`src/rtl/hart_pkg.sv`:
```
// Hart register-state type consumed by downstream debug/visualisation blocks.
package hart_pkg;

  typedef struct packed {
    logic [31:0][31:0] xregs;
  } reg_state_t;

endpackage

```
`src/rtl/reg_viewer_pkg.sv`:
```
// Shared 7-segment display constants and the page enum for the register viewer.
package reg_viewer_pkg;

  localparam int NUM_DIGITS = 6;

  // Active-low segment patterns, bit order {g,f,e,d,c,b,a}
  localparam logic [6:0] SEG_BLANK = 7'b1111111;
  localparam logic [6:0] SEG_DIGIT [16] = '{
    7'b1000000, 7'b1111001, 7'b0100100, 7'b0110000,
    7'b0011001, 7'b0010010, 7'b0000010, 7'b1111000,
    7'b0000000, 7'b0010000, 7'b0001000, 7'b0000011,
    7'b1000110, 7'b0100001, 7'b0000110, 7'b0001110
  };

  typedef enum logic {
    PAGE_LO = 1'b0,
    PAGE_HI = 1'b1
  } page_t;

endpackage

```
`src/rtl/reg_viewer_if.sv`:
```
// Bundle between the hart-side top level and the register viewer.
interface reg_viewer_if;
  import hart_pkg::*;

  reg_state_t reg_state;
  logic [4:0] sel;
  logic       freeze;
  logic [6:0] hex0;
  logic [6:0] hex1;
  logic [6:0] hex2;
  logic [6:0] hex3;
  logic [6:0] hex4;
  logic [6:0] hex5;
  logic       changed;
  logic       page;

  modport master (
    output reg_state, sel, freeze,
    input  hex0, hex1, hex2, hex3, hex4, hex5, changed, page
  );

  modport slave (
    input  reg_state, sel, freeze,
    output hex0, hex1, hex2, hex3, hex4, hex5, changed, page
  );

endinterface

```
`src/rtl/reg_viewer_seg7_hex.sv`:
```
// Combinational 4-bit to active-low 7-segment decoder.
module seg7_hex
  import reg_viewer_pkg::*;
(
  input  logic [3:0] nibble,
  output logic [6:0] seg
);

  assign seg = SEG_DIGIT[nibble];

endmodule

```
`src/rtl/reg_viewer.sv`:
```
// Register-file viewer: snapshots xregs[sel], pages it across six 7-segment
// displays and stretches a "value changed" indicator.
module reg_viewer
  import reg_viewer_pkg::*;
#(
  parameter int PAGE_CYCLES    = 50_000_000,
  parameter int STRETCH_CYCLES = 5_000_000
) (
  input logic         clk,
  input logic         reset,
  reg_viewer_if.slave bus
);

  localparam int TIMER_W   = (PAGE_CYCLES > 1) ? $clog2(PAGE_CYCLES) : 1;
  localparam int STRETCH_W = $clog2(STRETCH_CYCLES + 1);
  localparam logic [TIMER_W-1:0]   TIMER_LAST   = TIMER_W'(PAGE_CYCLES - 1);
  localparam logic [STRETCH_W-1:0] STRETCH_LOAD = STRETCH_W'(STRETCH_CYCLES);

  logic [31:0]          snap_q, snap_d;
  logic [4:0]           snap_idx_q, snap_idx_d;
  page_t                page_q, page_d;
  logic [TIMER_W-1:0]   timer_q, timer_d;
  logic [STRETCH_W-1:0] stretch_q, stretch_d;
  logic                 changed_q, changed_d;
  logic [6:0]           hex_q [NUM_DIGITS];
  logic [6:0]           hex_d [NUM_DIGITS];
  logic [3:0]           nibble [NUM_DIGITS];
  logic [6:0]           seg [NUM_DIGITS];

  logic [31:0] live_val;
  logic        sel_change;
  logic        val_change;

  assign live_val   = bus.reg_state.xregs[bus.sel];
  assign sel_change = !bus.freeze && (bus.sel != snap_idx_q);
  assign val_change = !bus.freeze && (bus.sel == snap_idx_q) && (live_val != snap_q);

  // A select change restarts paging and takes priority over the terminal count
  always_comb begin
    snap_d     = snap_q;
    snap_idx_d = snap_idx_q;
    page_d     = page_q;
    timer_d    = timer_q;
    stretch_d  = stretch_q;
    if (!bus.freeze) begin
      snap_d     = live_val;
      snap_idx_d = bus.sel;
    end
    if (sel_change) begin
      page_d  = PAGE_LO;
      timer_d = '0;
    end else if (timer_q == TIMER_LAST) begin
      page_d  = (page_q == PAGE_LO) ? PAGE_HI : PAGE_LO;
      timer_d = '0;
    end else begin
      timer_d = timer_q + 1'b1;
    end
    if (val_change) begin
      stretch_d = STRETCH_LOAD;
    end else if (stretch_q != '0) begin
      stretch_d = stretch_q - 1'b1;
    end
    changed_d = (stretch_d != '0);
  end

  always_comb begin
    for (int i = 0; i < NUM_DIGITS; i++) begin
      nibble[i] = snap_q[4*i +: 4];
    end
    if (page_q == PAGE_HI) begin
      nibble[5] = {3'b000, snap_idx_q[4]};
      nibble[4] = snap_idx_q[3:0];
      nibble[1] = snap_q[31:28];
      nibble[0] = snap_q[27:24];
    end
  end

  for (genvar g = 0; g < NUM_DIGITS; g++) begin : g_digit
    seg7_hex u_dec (
      .nibble (nibble[g]),
      .seg    (seg[g])
    );
  end

  always_comb begin
    for (int i = 0; i < NUM_DIGITS; i++) begin
      hex_d[i] = seg[i];
    end
    if (page_q == PAGE_HI) begin
      hex_d[3] = SEG_BLANK;
      hex_d[2] = SEG_BLANK;
    end
  end

  always_ff @(posedge clk or posedge reset) begin
    if (reset) begin
      snap_q     <= '0;
      snap_idx_q <= '0;
      page_q     <= PAGE_LO;
      timer_q    <= '0;
      stretch_q  <= '0;
      changed_q  <= 1'b0;
      for (int i = 0; i < NUM_DIGITS; i++) begin
        hex_q[i] <= SEG_BLANK;
      end
    end else begin
      snap_q     <= snap_d;
      snap_idx_q <= snap_idx_d;
      page_q     <= page_d;
      timer_q    <= timer_d;
      stretch_q  <= stretch_d;
      changed_q  <= changed_d;
      for (int i = 0; i < NUM_DIGITS; i++) begin
        hex_q[i] <= hex_d[i];
      end
    end
  end

  assign bus.hex0    = hex_q[0];
  assign bus.hex1    = hex_q[1];
  assign bus.hex2    = hex_q[2];
  assign bus.hex3    = hex_q[3];
  assign bus.hex4    = hex_q[4];
  assign bus.hex5    = hex_q[5];
  assign bus.changed = changed_q;
  assign bus.page    = page_q;

endmodule

```
`src/flat_wrapper.sv`:
```
// flat-port wrapper written by rule: the top's interface ports become plain ports
module reg_viewer_flat import reg_viewer_pkg::*;
#(
  parameter int PAGE_CYCLES    = 50_000_000,
  parameter int STRETCH_CYCLES = 5_000_000
)
  (clk, reset, bus_reg_state, bus_sel, bus_freeze, bus_hex0, bus_hex1, bus_hex2, bus_hex3, bus_hex4, bus_hex5, bus_changed, bus_page);
  reg_viewer_if bus_i ();
  input logic clk;
  input logic reset;
  input wire logic [$bits(bus_i.reg_state)-1:0] bus_reg_state;
  input wire logic [$bits(bus_i.sel)-1:0] bus_sel;
  input wire logic [$bits(bus_i.freeze)-1:0] bus_freeze;
  output wire logic [$bits(bus_i.hex0)-1:0] bus_hex0;
  output wire logic [$bits(bus_i.hex1)-1:0] bus_hex1;
  output wire logic [$bits(bus_i.hex2)-1:0] bus_hex2;
  output wire logic [$bits(bus_i.hex3)-1:0] bus_hex3;
  output wire logic [$bits(bus_i.hex4)-1:0] bus_hex4;
  output wire logic [$bits(bus_i.hex5)-1:0] bus_hex5;
  output wire logic [$bits(bus_i.changed)-1:0] bus_changed;
  output wire logic [$bits(bus_i.page)-1:0] bus_page;
  assign bus_i.reg_state = bus_reg_state;
  assign bus_i.sel = bus_sel;
  assign bus_i.freeze = bus_freeze;
  assign bus_hex0 = bus_i.hex0;
  assign bus_hex1 = bus_i.hex1;
  assign bus_hex2 = bus_i.hex2;
  assign bus_hex3 = bus_i.hex3;
  assign bus_hex4 = bus_i.hex4;
  assign bus_hex5 = bus_i.hex5;
  assign bus_changed = bus_i.changed;
  assign bus_page = bus_i.page;
  reg_viewer #(.PAGE_CYCLES(PAGE_CYCLES), .STRETCH_CYCLES(STRETCH_CYCLES)) u_core (.clk(clk), .reset(reset), .bus(bus_i));
endmodule
```
`config.mk`:
```
export PLATFORM = ihp-sg13g2
export DESIGN_NAME = reg_viewer_flat
export DESIGN_NICKNAME = d
export VERILOG_FILES = /design/src/rtl/hart_pkg.sv /design/src/rtl/reg_viewer_pkg.sv /design/src/rtl/reg_viewer_if.sv /design/src/rtl/reg_viewer_seg7_hex.sv /design/src/rtl/reg_viewer.sv /design/src/flat_wrapper.sv
export SDC_FILE = /design/constraint.sdc
export NUM_CORES = 1
export LEC_CHECK = 0
export ABC_AREA = 1
export BUFFER_PORTS_ARGS = -buffer_cell sg13g2_buf_2
export CAP_MARGIN = 15
export CORE_AREA = 22 22 346 349
export CTS_BUF_LIST = sg13g2_buf_16
export CTS_CLUSTER_DIAMETER = 150
export DETAILED_ROUTE_END_ITERATION = 8
export DIE_AREA = 0 0 368 371
export SLEW_MARGIN = 20
export SYNTH_ARGS = -nofsm -noshare
export SYNTH_HDL_FRONTEND = slang
export SYNTH_SLANG_ARGS = --single-unit
```
`constraint.sdc`:
```
create_clock -name clk -period 4.1 [get_ports clk]
set_clock_uncertainty 0.2 [all_clocks]
set_input_delay 0.82 -clock clk [delete_from_list [all_inputs] [get_ports clk]]
set_output_delay 0.82 -clock clk [all_outputs]
set_load 0.02 [all_outputs]
```
== Word-level counts from Yosys, hierarchy flattened ==
Memory sizes are Yosys's and may differ from the RTL's. A register that Yosys moved wholly into a read port is not among the register bits.
Index checks and enable logic that the tools add are counted.

* Flip-flop bits (word level): 102
* Bits in read-only memories: 672
* Input bits: 1,032
* Output and inout bits: 44
* Word-level logic and storage cells: 52
* Memories kept: 6

* Add/subtract/negate cells: 2
* Order comparisons: 3
* Eq/ne operators: 4
* Mux-type cells: 16
* Bitwise operators: 6
* Reduce and logical (&&, ||, !) cells: 7

{| class="wikitable"
|+ Memory list
! name !! depth !! bits a word !! rd ports !! clocked after Yosys merged registers in !! wr ports !! RTL line !! RTL
|-
| (no name shown) || 16 || 7 || 1 || 1 || 0 || reg_viewer_seg7_hex.sv:9 || <nowiki>assign seg = SEG_DIGIT[nibble];</nowiki>
|-
| (no name shown) || 16 || 7 || 1 || 1 || 0 || reg_viewer_seg7_hex.sv:9 ||
|-
| (no name shown) || 16 || 7 || 1 || 0 || 0 || reg_viewer_seg7_hex.sv:9 ||
|-
| (no name shown) || 16 || 7 || 1 || 0 || 0 || reg_viewer_seg7_hex.sv:9 ||
|-
| (no name shown) || 16 || 7 || 1 || 1 || 0 || reg_viewer_seg7_hex.sv:9 ||
|-
| (no name shown) || 16 || 7 || 1 || 1 || 0 || reg_viewer_seg7_hex.sv:9 ||
|}

{| class="wikitable"
|+ Operators with widths
! operator !! count
|-
| $bmux 32 s5 || 1
|-
| $mux 26 || 2
|-
| $mux 23 || 2
|-
| $reduce_bool 23->1 || 2
|-
| $mux 32 || 1
|-
| $ne 32x32->1 || 1
|-
| $not 4->5 || 6
|-
| $mux 7 || 4
|-
| $add 26x1->26 const B || 1
|-
| $eq 26x26->1 const B || 1
|-
| $sub 23x1->23 const B || 1
|-
| $mux 8 || 2
|-
| $mux 14 || 1
|-
| $ge 5x5->1 const B || 2
|-
| $lt 5x6->1 const B || 1
|-
| $eq 5x5->1 || 1
|-
| $ne 5x5->1 || 1
|-
| $logic_and 1x1->1 || 3
|-
| $mux 1 || 3
|-
| $reduce_bool 2->1 || 1
|-
| $logic_not 1->1 || 1
|}

== Longest topological paths before layout ==
Gate-level depths: netlist (run 1).

* Depth in word-level cells: 6
* Mapped depth: 27

== By module ==
A second synthesis (run 1) with hierarchy kept.

* Cells, all modules: 3,354
* Area, all modules: 33,393.5 um^2

{| class="wikitable"
|+ Modules (own cells, without submodules)
! module !! times used !! cells an instance !! area an instance (um^2)
|-
| reg_viewer || 1 || 3,144 || 31,396.3
|-
| seg7_hex at u_core.g_digit[1].u_dec ... || 5 || 35 || 339.2
|-
| seg7_hex at u_core.g_digit[0].u_dec || 1 || 35 || 301.2
|}

== Least setup slack after synthesis (run 1) ==
No wires, ideal clock.

* Path type: input port to flip-flop
* Start point: input port bus_sel[2]
* End point: register u_core.changed_q, in the netlist u_core.bus.changed
* Data arrival time: 2.603 ns
* Required time: 3.785 ns
* Slack: 1.182 ns
* Stages on the path: 25
* Path through: buf_2 -> buf_2 -> buf_2 -> buf_1 -> a21oi_1 -> o21ai_1 -> nand3_1 -> nand3_1 -> nand3_1 -> o21ai_1 -> xnor2_1 -> nand2_1 -> nor2_1 -> nand2_1 -> nor2_1 -> nand2_1 -> nand2_1 -> buf_4 -> nand2_2 -> buf_8 -> a21oi_1 -> nor2_2 -> nand2_1 -> nor2b_2 -> nand2_2

* Cells in the longest elaborated chain, start to end: 6
* Elaborated cells between the ends (all ways): 8
* Classes of those cells: eq/ne: 2; mux: 3; reduce/logical: 3

{| class="wikitable"
|+ Ends and longest elaborated chain
! item !! RTL line !! RTL
|-
| from (decl) || flat_wrapper.sv:12 || <nowiki>input wire logic [$bits(bus_i.sel)-1:0] bus_sel;</nowiki>
|-
| $bmux 32 s5 || reg_viewer.sv:34 || <nowiki>assign live_val = bus.reg_state.xregs[bus.sel];</nowiki>
|-
| $mux 32 (not written as such) || reg_viewer.sv:34 ||
|-
| $ne 32x32->1 || reg_viewer.sv:36 || <nowiki>assign val_change = !bus.freeze && (bus.sel == snap_idx_q) && (live_val != snap_q);</nowiki>
|-
| $logic_and 1x1->1 (*) || reg_viewer.sv:36 ||
|-
| $mux 23 (*) || reg_viewer.sv:58 || <nowiki>if (val_change) begin</nowiki>
|-
| $reduce_bool 23->1 (*) || reg_viewer.sv:63 || <nowiki>changed_d = (stretch_d != '0);</nowiki>
|-
| named net u_core.changed_d || reg_viewer.sv:24 || <nowiki>logic changed_q, changed_d;</nowiki>
|-
| to (signal assigned) || reg_viewer.sv:112 || <nowiki>changed_q <= changed_d;</nowiki>
|-
| to (decl) || reg_viewer.sv:24 ||
|}

The timed path passes the listed nets; every way through them passes the cells marked *. The select of a mux whose other input is x is not followed.
A chain may end at the register's enable or synchronous reset.

== Worst setup path in the final report (run 1) ==
* Start point: input port bus_sel[0]
* End point: register u_core.changed_q, in the netlist u_core.bus.changed

The elaborated chain is that of the path after synthesis.

==> results of run 1 <==
==> report_power, final <==
group | total, mW | internal, mW | switching, mW
clock | 2.30 | 1.73 | 0.566
combinational | 1.93 | 0.773 | 1.16
sequential | 2.10 | 2.01 | 0.0863
==> synthesized netlist by cell type (20+ instances only) <==
cell        n
a21o_1     24
a21oi_1   466
buf_1     183
buf_2      73
dfrbpq_1  130
inv_1     482
nand2_1   295
nand2b_1  199
nand3_1   468
nor2_1    171
nor3_1     42
o21ai_1   440
xnor2_1    20
==> cell families (layout without fill, tap and decap cells) <==
group                  count (synthesis)  count (layout)  share of synthesized area (%)
multiplexers                           4               4                          0.234
flip-flops                           130             130                           20.5
other                                  0               7                              0
AO/OA/AOI/OAI                        955             955                           28.5
XOR/XNOR                              32              32                           1.50
buffers and inverters                748            2042                           15.3
AND/OR/NAND/NOR                     1237            1237                           34.0
==> critical path: stages <==
cell and delay [ns]:
buf_2 0.13, buf_8 0.13, buf_1 0.15, buf_1 0.22, buf_1 0.22, nand3_1 0.30
o21ai_1 0.11, nand2_1 0.09, nand3_1 0.06, nand3_1 0.15, nand2_1 0.09, nor2_1 0.05
nor2_1 0.07, nand2_1 0.06, nor2_1 0.07, nand2_1 0.06, nor2_1 0.12, nand2_1 0.10
nand2_1 0.07, buf_1 0.18, nand3_1 0.15, nand2_1 0.08, nor2_2 0.03, nand2_1 0.04
nor2b_2 0.03, nand2_2 0.03
==> metrics by stage <==
| stage | power (mW) | worst slack, ns | instance area [um2] | util (%) |
|---|---|---|---|---|
| after detailed placement | 4.01 | 0.200 | 42100 | 40.0 |
| after floorplan | 3.09 | 0.650 | 31000 | - |
| final | 6.33 | 0.464 | 44300 | 42.1 |
| after global placement | 4.00 | 0.185 | 42100 | 40.0 |
| after CTS | 6.31 | 0.503 | 44300 | 42.1 |
| after global routing | 6.61 | 0.262 | 44300 | 42.1 |
==> cell type report <==
cell class,count,area [um2]
Sequential cell,130,6370
Antenna cell,7,38.1
Inverter,486,2650
Fill cell,7160,60800
Timing Repair Buffer,1505,13100
Clock inverter,2,10.9
Clock buffer,49,2220
Multi-Input combinational cell,2228,19900
==> sequential cells by signal, indices dropped and copies added, names as in the netlist, 5 cells and up <==
name,count
u_core.bus.hex3,7
u_core.bus.hex5,7
u_core.bus.hex4,7
u_core.snap_idx_q,5
u_core.bus.hex1,7
u_core.bus.hex2,7
u_core.stretch_q,23
u_core.bus.hex0,7
u_core.snap_q,32
u_core.timer_q,26
==> per-layer routing <==
metal   vias to the layer above  wire (um)
Metal3                     1675      86900
Metal5                        -       1390
Metal2                    13100      75800
Metal1                    12900          -
Metal4                       90      15900
==> worst max-delay path by stage <==
stage | to | slack, ns | depth (start not counted)
after floorplan | u_core.bus.changed | 0.65 | 1
after global placement | u_core.bus.changed | 0.18 | 25
after detailed placement | u_core.bus.changed | 0.20 | 26
after CTS | u_core.bus.changed | 0.50 | 26
after global routing | u_core.bus.changed | 0.26 | 26
final | u_core.bus.changed | 0.46 | 26
==> summary.txt, run 1 <==
CTS
  – Clock Latency Late Sink: just under 0.3 ns
  – Setup bufs post-CTS: 0
  – Clock transition at path regs: 0.02 ns
  – Root Driver: buf_16
  – Cts hold-fix bufs: 0
  – CTS tree: built
  – CTS Sinks: 130
  – CTS buffer count: 49
  – H-tree levels: 5
  – CTS Buffer Depth: 3
  – PostCTS Resize Cnt: 0

Floorplanning
  – Die Y: 371 um
  – Die X: around 370 um
  – Starting Density: 29.5%
  – Die area: ~140000 um2
  – Top-Level Pins: between 1000 and 1500
  – Core area: between 100000 and 150000 um2
  – Row cnt: 86
  – Tapcells: 0

STA
  – Post-route clock period utilization: 88.7%
  – # setup viols final: 0
  – Actual slew at the worst max-slew pin: around 0.55 ns
  – Hold slack: 0.0770 ns
  – F_max: roughly 280 MHz
  – Slew Viols, Final: 0
  – Period minus WS final: 3.64 ns
  – Relative slew slack: 78.0%
  – RSZ-0062 raised after global routing: no
  – Final hold viol count: 0
  – Pins over their fanout limit: 1
  – Setup_tns: 0 ns

Global routing
  – Vias in the first global route: 26800
  – Initial antenna violation count: 15
  – Metal4 Use GR: between 1.5 and 2%
  – First-pass GRT wire length: approximately 240 mm
  – Largest net degree at the start of global routing: 17
  – Congestion Overflow GR: 0
  – Metal3 usage: 28.8%
  – GRT Metal2 Usage: approximately 36%
  – GRT Total Usage: 16.4%
  – Gr busiest metal: Metal2

Setup path
  – Critical Path End Type: flip-flop
  – Worst reg2reg path endpoint: u_core.bus.changed
  – Critical register-to-register path startpoint: u_core.stretch_q[1]
  – Worst R2R Path Depth: 18
  – WS Path Type: in -> reg
  – R2R setup slack: 0.60 ns
  – Worst EP arrival: 3.60 ns
  – CP max FO: 8
  – Critical Path Source Type: primary input
  – CP required: 4.07 ns
  – Worst Setup SP: bus_sel[0]

Logic synthesis
  – Synth warn: 1
  – Unique masters post-synth: 30
  – Synth top area share: 20.5%
  – Syn_nets: 4138
  – Avg Inst Size Synth: between 9 and 10 um2
  – Post-Syn Area: 31000 um2
  – Synth Flop Type: dfrbpq_1
  – Cell taking the most area after synthesis: dfrbpq_1
  – Yosys reg bits: 130
  – Cell count after synthesis: 3106
  – Sequential area share after synthesis: 20.5%
  – Synth top area cells: dfrbpq_1, nand3_1, a21oi_1

Pwr
  – Leak Pwr: 3990 nW
  – Max IR drop VDD: 4.12 mV
  – Power per cell area: approximately 140 nW/um2

Placement
  – # port buffers: approximately 1100
  – Global placement routability congestion: 0.757
  – Post-DP HPWL: 162 mm
  – DP Cell Count: 4349

Final layout
  – Share of cells above drive strength 1: 27.6%
  – # nets final: 5432
  – Most common cell after layout, fill and taps aside: buf_2
  – Area growth syn-to-layout: 43.0%
  – Most frequent cells in the layout: buf_2, inv_1, nand3_1
  – Final cell count without fillers: 4407

Drt
  – WL per Instance: 40.8 um
  – DRT Pass-1 Iters: 5
  – DRC Markers: 0
  – Final WL: 180 mm
  – Via-to-Cell Ratio: 6.30
  – Final ANT Viol Nets: 0
  – Detailed-route via count: 27800
  – Initial DRC Count: 2719

Run status
  – Violated checks: fanout limit
  – Outcome: finished, violations left

Flow run
  – Max Cap Violations: 0

Hold path
  – Worst Hold Endpoint: u_core.timer_q[0]
  – Hold_sp: u_core.timer_q[0]
  – WHS Path Cells: 1
  – Min-delay worst type: reg -> reg
Note: power is estimated with default switching activity, not from simulation.
==> inputs of run 2 (changes only) <==
--- a/config.mk
+++ b/config.mk
@@ -8,12 +8,13 @@
 export ABC_AREA = 1
 export BUFFER_PORTS_ARGS = -buffer_cell sg13g2_buf_2
 export CAP_MARGIN = 15
-export CORE_AREA = 22 22 346 349
+export CORE_AREA = 22 22 349 352
 export CTS_BUF_LIST = sg13g2_buf_16
 export CTS_CLUSTER_DIAMETER = 150
 export DETAILED_ROUTE_END_ITERATION = 8
-export DIE_AREA = 0 0 368 371
+export DIE_AREA = 0 0 371 374
 export SLEW_MARGIN = 20
 export SYNTH_ARGS = -nofsm -noshare
 export SYNTH_HDL_FRONTEND = slang
+export SYNTH_HIERARCHICAL = 1
 export SYNTH_SLANG_ARGS = --single-unit
==> run 2 against run 1 <==
The run still ends with fanout limit unresolved. Sequential power decreased by 4%. Critical endpoint is now u_core/bus.changed. Synthesized cell count up 8.0%. Count of clock-buffer cells in the layout stayed put. Final cell count is 5.7% higher. Flip-flop and latch count stayed put. Utilization increased by 1.3 points. Area after synthesis increased by 7.7%. Global-route usage rose by 0.11 points. Register-to-register slack improved by 0.80 ns. Critical path depth is 3 lower.
==> summary.txt, run 2 <==
Global routing
  – Vias in the first global route: 27200
  – Congestion Overflow GR: 0
  – First-pass GRT wire length: roughly 240 mm
  – GRT Total Usage: 16.5%
  – Largest net degree at the start of global routing: 17
  – Initial antenna violation count: 21

Pwr
  – Max IR drop VDD: approximately 18 mV
  – Switching Power: 1.76 mW
  – Leak Pwr: 3990 nW
  – Clk network pwr share: 37.3%
  – Tot Pwr: 6.24 mW
  – Seq pwr share: between 30% and 40%
  – Power per cell area: 134 nW/um2
  – Switching Fraction: 28.1%
  – Logic pwr share: 30.5%
  – Internal: ~4.5 mW

Logic synthesis
  – Post-Syn Area: 33400 um2
  – Commonest cells post-synth: nand2_1, nand3_1, nand2b_1, inv_1, nor2_1
  – Avg Inst Size Synth: 9.96 um2
  – Yosys reg bits: 130
  – Unique masters post-synth: 32
  – Cell taking the most area after synthesis: dfrbpq_1
  – Post-synthesis compound-gate area fraction: 9.38%
  – Sequential area share after synthesis: 19.1%
  – Main combinational cell family by area after synthesis: simple AND/OR/NAND/NOR gates
  – Syn_nets: 4386
  – Top-count cell post-synth: nand2_1
  – XOR/XNOR share of the synthesized area: less than 1%
  – Synth top area share: a little under a fifth
  – Cell count after synthesis: between 3000 and 4000
  – Synth top area cells: dfrbpq_1, nand3_1, nand2_1
  – Mux contribution to synthesized area: 0%
  – Simple-Gate Fraction of Synth Area: about three fifths
  – Synth Flop Type: dfrbpq_1
  – Synth warn: 10

Drt
  – Final WL: 184 mm
  – DRC Markers: 0
  – Metal3 wire length: 86.0 mm
  – Final ANT Viol Nets: 0
  – Metal2 WL: 83.1 mm
  – DRT Pass-1 Iters: 5
  – WL per Instance: 39.4 um
  – WL Metal4: 12.9 mm
  – Initial DRC Count: 2738
  – Detailed-route via count: 28500
  – Via-to-Cell Ratio: 6.12

Placement
  – Post-placement setup slack: 0.338 ns
  – Post-DP HPWL: around 170 mm
  – Global placement routability congestion: 0.718
  – # port buffers: 1075

Setup path
  – Worst reg2reg path endpoint: u_core/bus.changed
  – Critical register-to-register path startpoint: u_core/stretch_q[0]
  – CP max FO: 8
  – Critical Path Source Type: primary input
  – Worst EP arrival: 3.54 ns
  – CP required: between 4 and 5 ns
  – Worst R2R Path Depth: 22
  – Critical Path End Type: flip-flop
  – WS Path Type: in -> reg
  – R2R setup slack: 1.40 ns

CTS
  – Setup bufs post-CTS: 0
  – CTS buffer count: 49
  – Clock Latency Late Sink: between 0.2 and 0.3 ns
  – CTS tree: built
  – CTS Buffer Depth: 3
  – Cts hold-fix bufs: 0
  – Root Driver: buf_16
  – Clock transition at path regs: 0.02 ns
  – H-tree levels: 5
  – PostCTS Resize Cnt: 0
  – CTS Sinks: 130

STA
  – Pins over their fanout limit: 1
  – Final worst slack: a little over 0.5 ns
  – Setup_tns: 0 ns
  – Hold slack: 0.0866 ns
  – Post-route clock period utilization: about 88%
  – Period minus WS final: 3.59 ns
  – Slew Viols, Final: 0
  – Actual slew at the worst max-slew pin: 0.806 ns
  – Final hold viol count: 0
  – F_max: 278 MHz
  – Relative slew slack: 67.8%
  – # setup viols final: 0
  – RSZ-0062 raised after global routing: no

Floorplanning
  – Top-Level Pins: 1076
  – Die Y: 374 um
  – Core area: 107000 um2
  – Row cnt: a little under 90
  – Tapcells: 0
  – Die X: ~370 um
  – Die area: 139000 um2
  – Starting Density: 31.1%

Run status
  – Outcome: finished, violations left
  – Violated checks: fanout limit

Final layout
  – Share of cells above drive strength 1: around 28%
  – Register with the most flip-flops: u_core/snap_q
  – Most frequent cells in the layout: buf_2, nand2_1, nand3_1
  – Fin util: 43.4%
  – Largest register FFs: 32
  – Area growth syn-to-layout: 39.8%
  – Most common cell after layout, fill and taps aside: buf_2
  – Top flop regs: u_core/snap_q: 32 flops, u_core/timer_q: 26 flops, u_core/stretch_q: 23 flops
  – # nets final: between 5000 and 6000

Hold path
  – WHS Path Cells: 2
  – Worst Hold Endpoint: u_core/timer_q[25]
  – Hold_sp: u_core/timer_q[25]
  – Min-delay worst type: reg -> reg

Flow run
  – Max Cap Violations: 0
[run 2: critical path, cell delays in order]
cell and delay, ns:
buf_2 0.17, buf_1 0.20, buf_2 0.15, buf_2 0.11
buf_1 0.11, nand2_1 0.06, nand3_1 0.06, nand3_1 0.29
nand3_1 0.21, nand2_1 0.09, nand2_1 0.04, nand2_1 0.12
xnor2_1 0.10, nand2_1 0.06, nor2_1 0.09, nand2_1 0.08
nor2_1 0.09, nand2_1 0.09, nand2_1 0.18, nand2_1 0.12
nor2_1 0.07, nor2b_2 0.11, nand3_1 0.11
[run 2: area by class of cell]
cell class	count	area (um2)
clock buffers	49	2220
inverters	328	1940
repair buffers	1496	13100
multi-input cells	2651	23100
clock inverters	2	10.9
fillers	7285	60800
flip-flops and latches	130	6370
diodes	4	21.8
[run 2: kinds of logic after synthesis]
family,Yosys count
compound gates,342
xor+xnor,19
buf+inv,573
simple gates,2290
flops,130
[run 2: power by group through the flow]
| stage | clock network, mW | registers, mW | logic [mW] |
|---|---|---|---|
| 6_report | 2.32 | 2.01 | 1.91 |
| 5_1_grt | 2.41 | 2.02 | 2.07 |
| 4_1_cts | 2.34 | 2.01 | 1.88 |
| 3_5_place_dp | 0 | 2.02 | 1.86 |
| 3_3_place_gp | 0 | 2.02 | 1.85 |
| 2_1_floorplan | 0 | 2.01 | 1.03 |
[run 2: worst max-delay path by stage]
stage                     from             endpoint  depth (start not counted)
finish              bus_sel[2]   u_core/bus.changed                         23
global route        bus_sel[2]  u_core/stretch_q[3]                         22
CTS                 bus_sel[2]   u_core/bus.changed                         23
detailed placement  bus_sel[2]   u_core/bus.changed                         23
global placement    bus_sel[2]   u_core/bus.changed                         23
floorplan                reset   u_core/bus.changed                          1
[run 2: per-stage QoR]
step           std cells  cell area [um2]
4_1_cts             4656            46700
3_3_place_gp        4605            44400
6_report            4660            46700
2_1_floorplan       3354            33400
3_5_place_dp        4605            44400
5_1_grt             4660            46700
[run 2: metal layers]
metal | up-vias | part of all wire, % | global-route usage (%)
Metal3 | 1533 | 47 | 28.0
Metal2 | 13400 | 45 | 37.6
Metal5 | - | 0.98 | 0.465
Metal1 | 13500 | - | -
Metal4 | 101 | 7.0 | 1.10
==> inputs of run 3 (changes only) <==
--- a/config.mk
+++ b/config.mk
@@ -6,6 +6,7 @@
 export NUM_CORES = 1
 export LEC_CHECK = 0
 export ABC_AREA = 1
+export ABC_CLOCK_PERIOD_IN_PS = 4100
 export BUFFER_PORTS_ARGS = -buffer_cell sg13g2_buf_2
 export CAP_MARGIN = 15
 export CORE_AREA = 22 22 349 352
@@ -13,6 +14,7 @@
 export CTS_CLUSTER_DIAMETER = 150
 export DETAILED_ROUTE_END_ITERATION = 8
 export DIE_AREA = 0 0 371 374
+export RECOVER_POWER = 25
 export SLEW_MARGIN = 20
 export SYNTH_ARGS = -nofsm -noshare
 export SYNTH_HDL_FRONTEND = slang
==> run 3 against run 2 <==
The run still ends with fanout limit unresolved. Routed wire length about the same. Flip-flop and latch count unchanged. Fmax up 0.30%. Critical path depth stayed put. Utilization hardly changed. Global-route usage stayed put. Non-clock buffer count did not move. Largest cell class unchanged.
==> summary.txt, run 3 (synthesized netlist as in run 2, its figures left out) <==
CTS
  – Setup bufs post-CTS: 0
  – CTS Buffer Depth: 3
  – PostCTS Resize Cnt: 0
  – Root Driver: buf_16
  – Cts hold-fix bufs: 0
  – Clock transition at path regs: 0.02 ns
  – CTS buffer count: 49
  – Clock Latency Late Sink: between 0.2 and 0.3 ns
  – CTS Sinks: 130
  – H-tree levels: 5
  – CTS tree: built

STA
  – RSZ-0062 raised after global routing: no
  – Relative slew slack: between 60% and 70%
  – Setup_tns: 0 ns
  – Slew Viols, Final: 0
  – Hold slack: 0.0866 ns
  – Final hold viol count: 0
  – Actual slew at the worst max-slew pin: approximately 0.76 ns
  – Period minus WS final: approximately 3.6 ns
  – F_max: 279 MHz
  – Post-route clock period utilization: 87.4%
  – Final worst slack: 0.518 ns
  – Pins over their fanout limit: 1
  – # setup viols final: 0

Final layout
  – Fin util: between 40% and 50%
  – Multi-input gate area: 23100 um2
  – Top flop regs: u_core/snap_q: 32 flops, u_core/timer_q: 26 flops, u_core/stretch_q: 23 flops
  – Register with the most flip-flops: u_core/snap_q
  – Final cell count without fillers: 4660
  – Most common cell after layout, fill and taps aside: buf_2
  – FF+latch area: 6370 um2
  – Fillers: between 7000 and 8000
  – Most frequent cells in the layout: buf_2, nand2_1, nand3_1
  – Final instance area: 46700 um2
  – Share of cells above drive strength 1: between 20 and 30%
  – # nets final: approximately 5700
  – Largest register FFs: 32
  – Area growth syn-to-layout: 39.7%

Run status
  – Outcome: finished, violations left
  – Violated checks: fanout limit

Drt
  – Final ANT Viol Nets: 0
  – Initial DRC Count: between 2000 and 3000
  – Detailed-route via count: 28500
  – Via-to-Cell Ratio: 6.12
  – WL per Instance: 39.4 um
  – DRC Markers: 0
  – Final WL: 184 mm
  – DRT Pass-1 Iters: 5

Pwr
  – Power per cell area: 134 nW/um2
  – Leak Pwr: ~4000 nW
  – Max IR drop VDD: 17.5 mV
  – Tot Pwr: 6.24 mW

Global routing
  – Vias in the first global route: between 20000 and 30000
  – First-pass GRT wire length: around 240 mm
  – Congestion Overflow GR: 0
  – Largest net degree at the start of global routing: 17
  – Initial antenna violation count: 21
  – GRT Total Usage: 16.5%

Placement
  – # port buffers: 1075
  – Post-DP HPWL: 165 mm
  – Post-placement setup slack: 0.338 ns
  – Placed cell areas: 44400 um2
  – Global placement routability congestion: 0.718
  – DP Cell Count: 4605

Floorplanning
  – Core area: 107000 um2
  – Die X: 371 um
  – Die area: 139000 um2
  – Row cnt: 87
  – Top-Level Pins: 1076
  – Starting Density: 31.1%
  – Tapcells: 0
  – Die Y: 374 um

Setup path
  – Critical Path Source Type: primary input
  – Worst EP arrival: roughly 3.5 ns
  – WS Path Type: in -> reg
  – CP max FO: 8
  – R2R setup slack: 1.39 ns
  – Critical Path End Type: flip-flop
  – CP required: around 4.1 ns

Hold path
  – Min-delay worst type: reg -> reg

Flow run
  – Max Cap Violations: 0
==> run 3: cell type report <==
type | count | share of cell area, %
timing repair buffer | 1496 | 28.0
sequential | 130 | 13.6
clock buffer | 49 | 4.76
clock inverter | 2 | 0.0233
antenna | 4 | 0.0467
multi-input combinational | 2651 | 49.4
inverter | 328 | 4.15
==> run 3: where the power goes <==
group	total, mW	internal [mW]	switching (mW)
Sequential	2.01	1.94	0.0732
Combinational	1.90	0.810	1.09
Clock	2.32	1.73	0.591
==> run 3: path summary, 6_finish.rpt <==
check	start	to	cells past startpoint
max	bus_sel[2]	u_core/bus.changed	23
min	u_core/timer_q[25]	u_core/timer_q[25]	2
max reg2reg	u_core/stretch_q[0]	u_core/bus.changed	21
min in group asynchronous	reset	u_core/bus.hex4[5]	3
max in group asynchronous	reset	u_core/snap_q[29]	6
min reg2reg	u_core/timer_q[25]	u_core/timer_q[25]	2
==> run 3: worst max-delay path, cell delays in order <==
cell and delay, ns:
buf_2 0.17, buf_1 0.20, buf_2 0.15, buf_2 0.12
buf_1 0.11, nand2_1 0.06, nand3_1 0.06, nand3_1 0.29
nand3_1 0.21, nand2_1 0.09, nand2_1 0.04, nand2_1 0.12
xnor2_1 0.09, nand2_1 0.06, nor2_1 0.09, nand2_1 0.08
nor2_1 0.10, nand2_1 0.10, nand2_1 0.18, nand2_1 0.11
nor2_1 0.07, nor2b_2 0.11, nand3_1 0.11
==> run 3: routing by layer <==
layer	GRT usage [%]	vias to the layer above	wire [um]
Metal5	0.465	-	1800
Metal4	1.10	101	13400
Metal3	28.0	1581	86000
Metal2	37.6	13300	82400
Metal1	-	13500	-
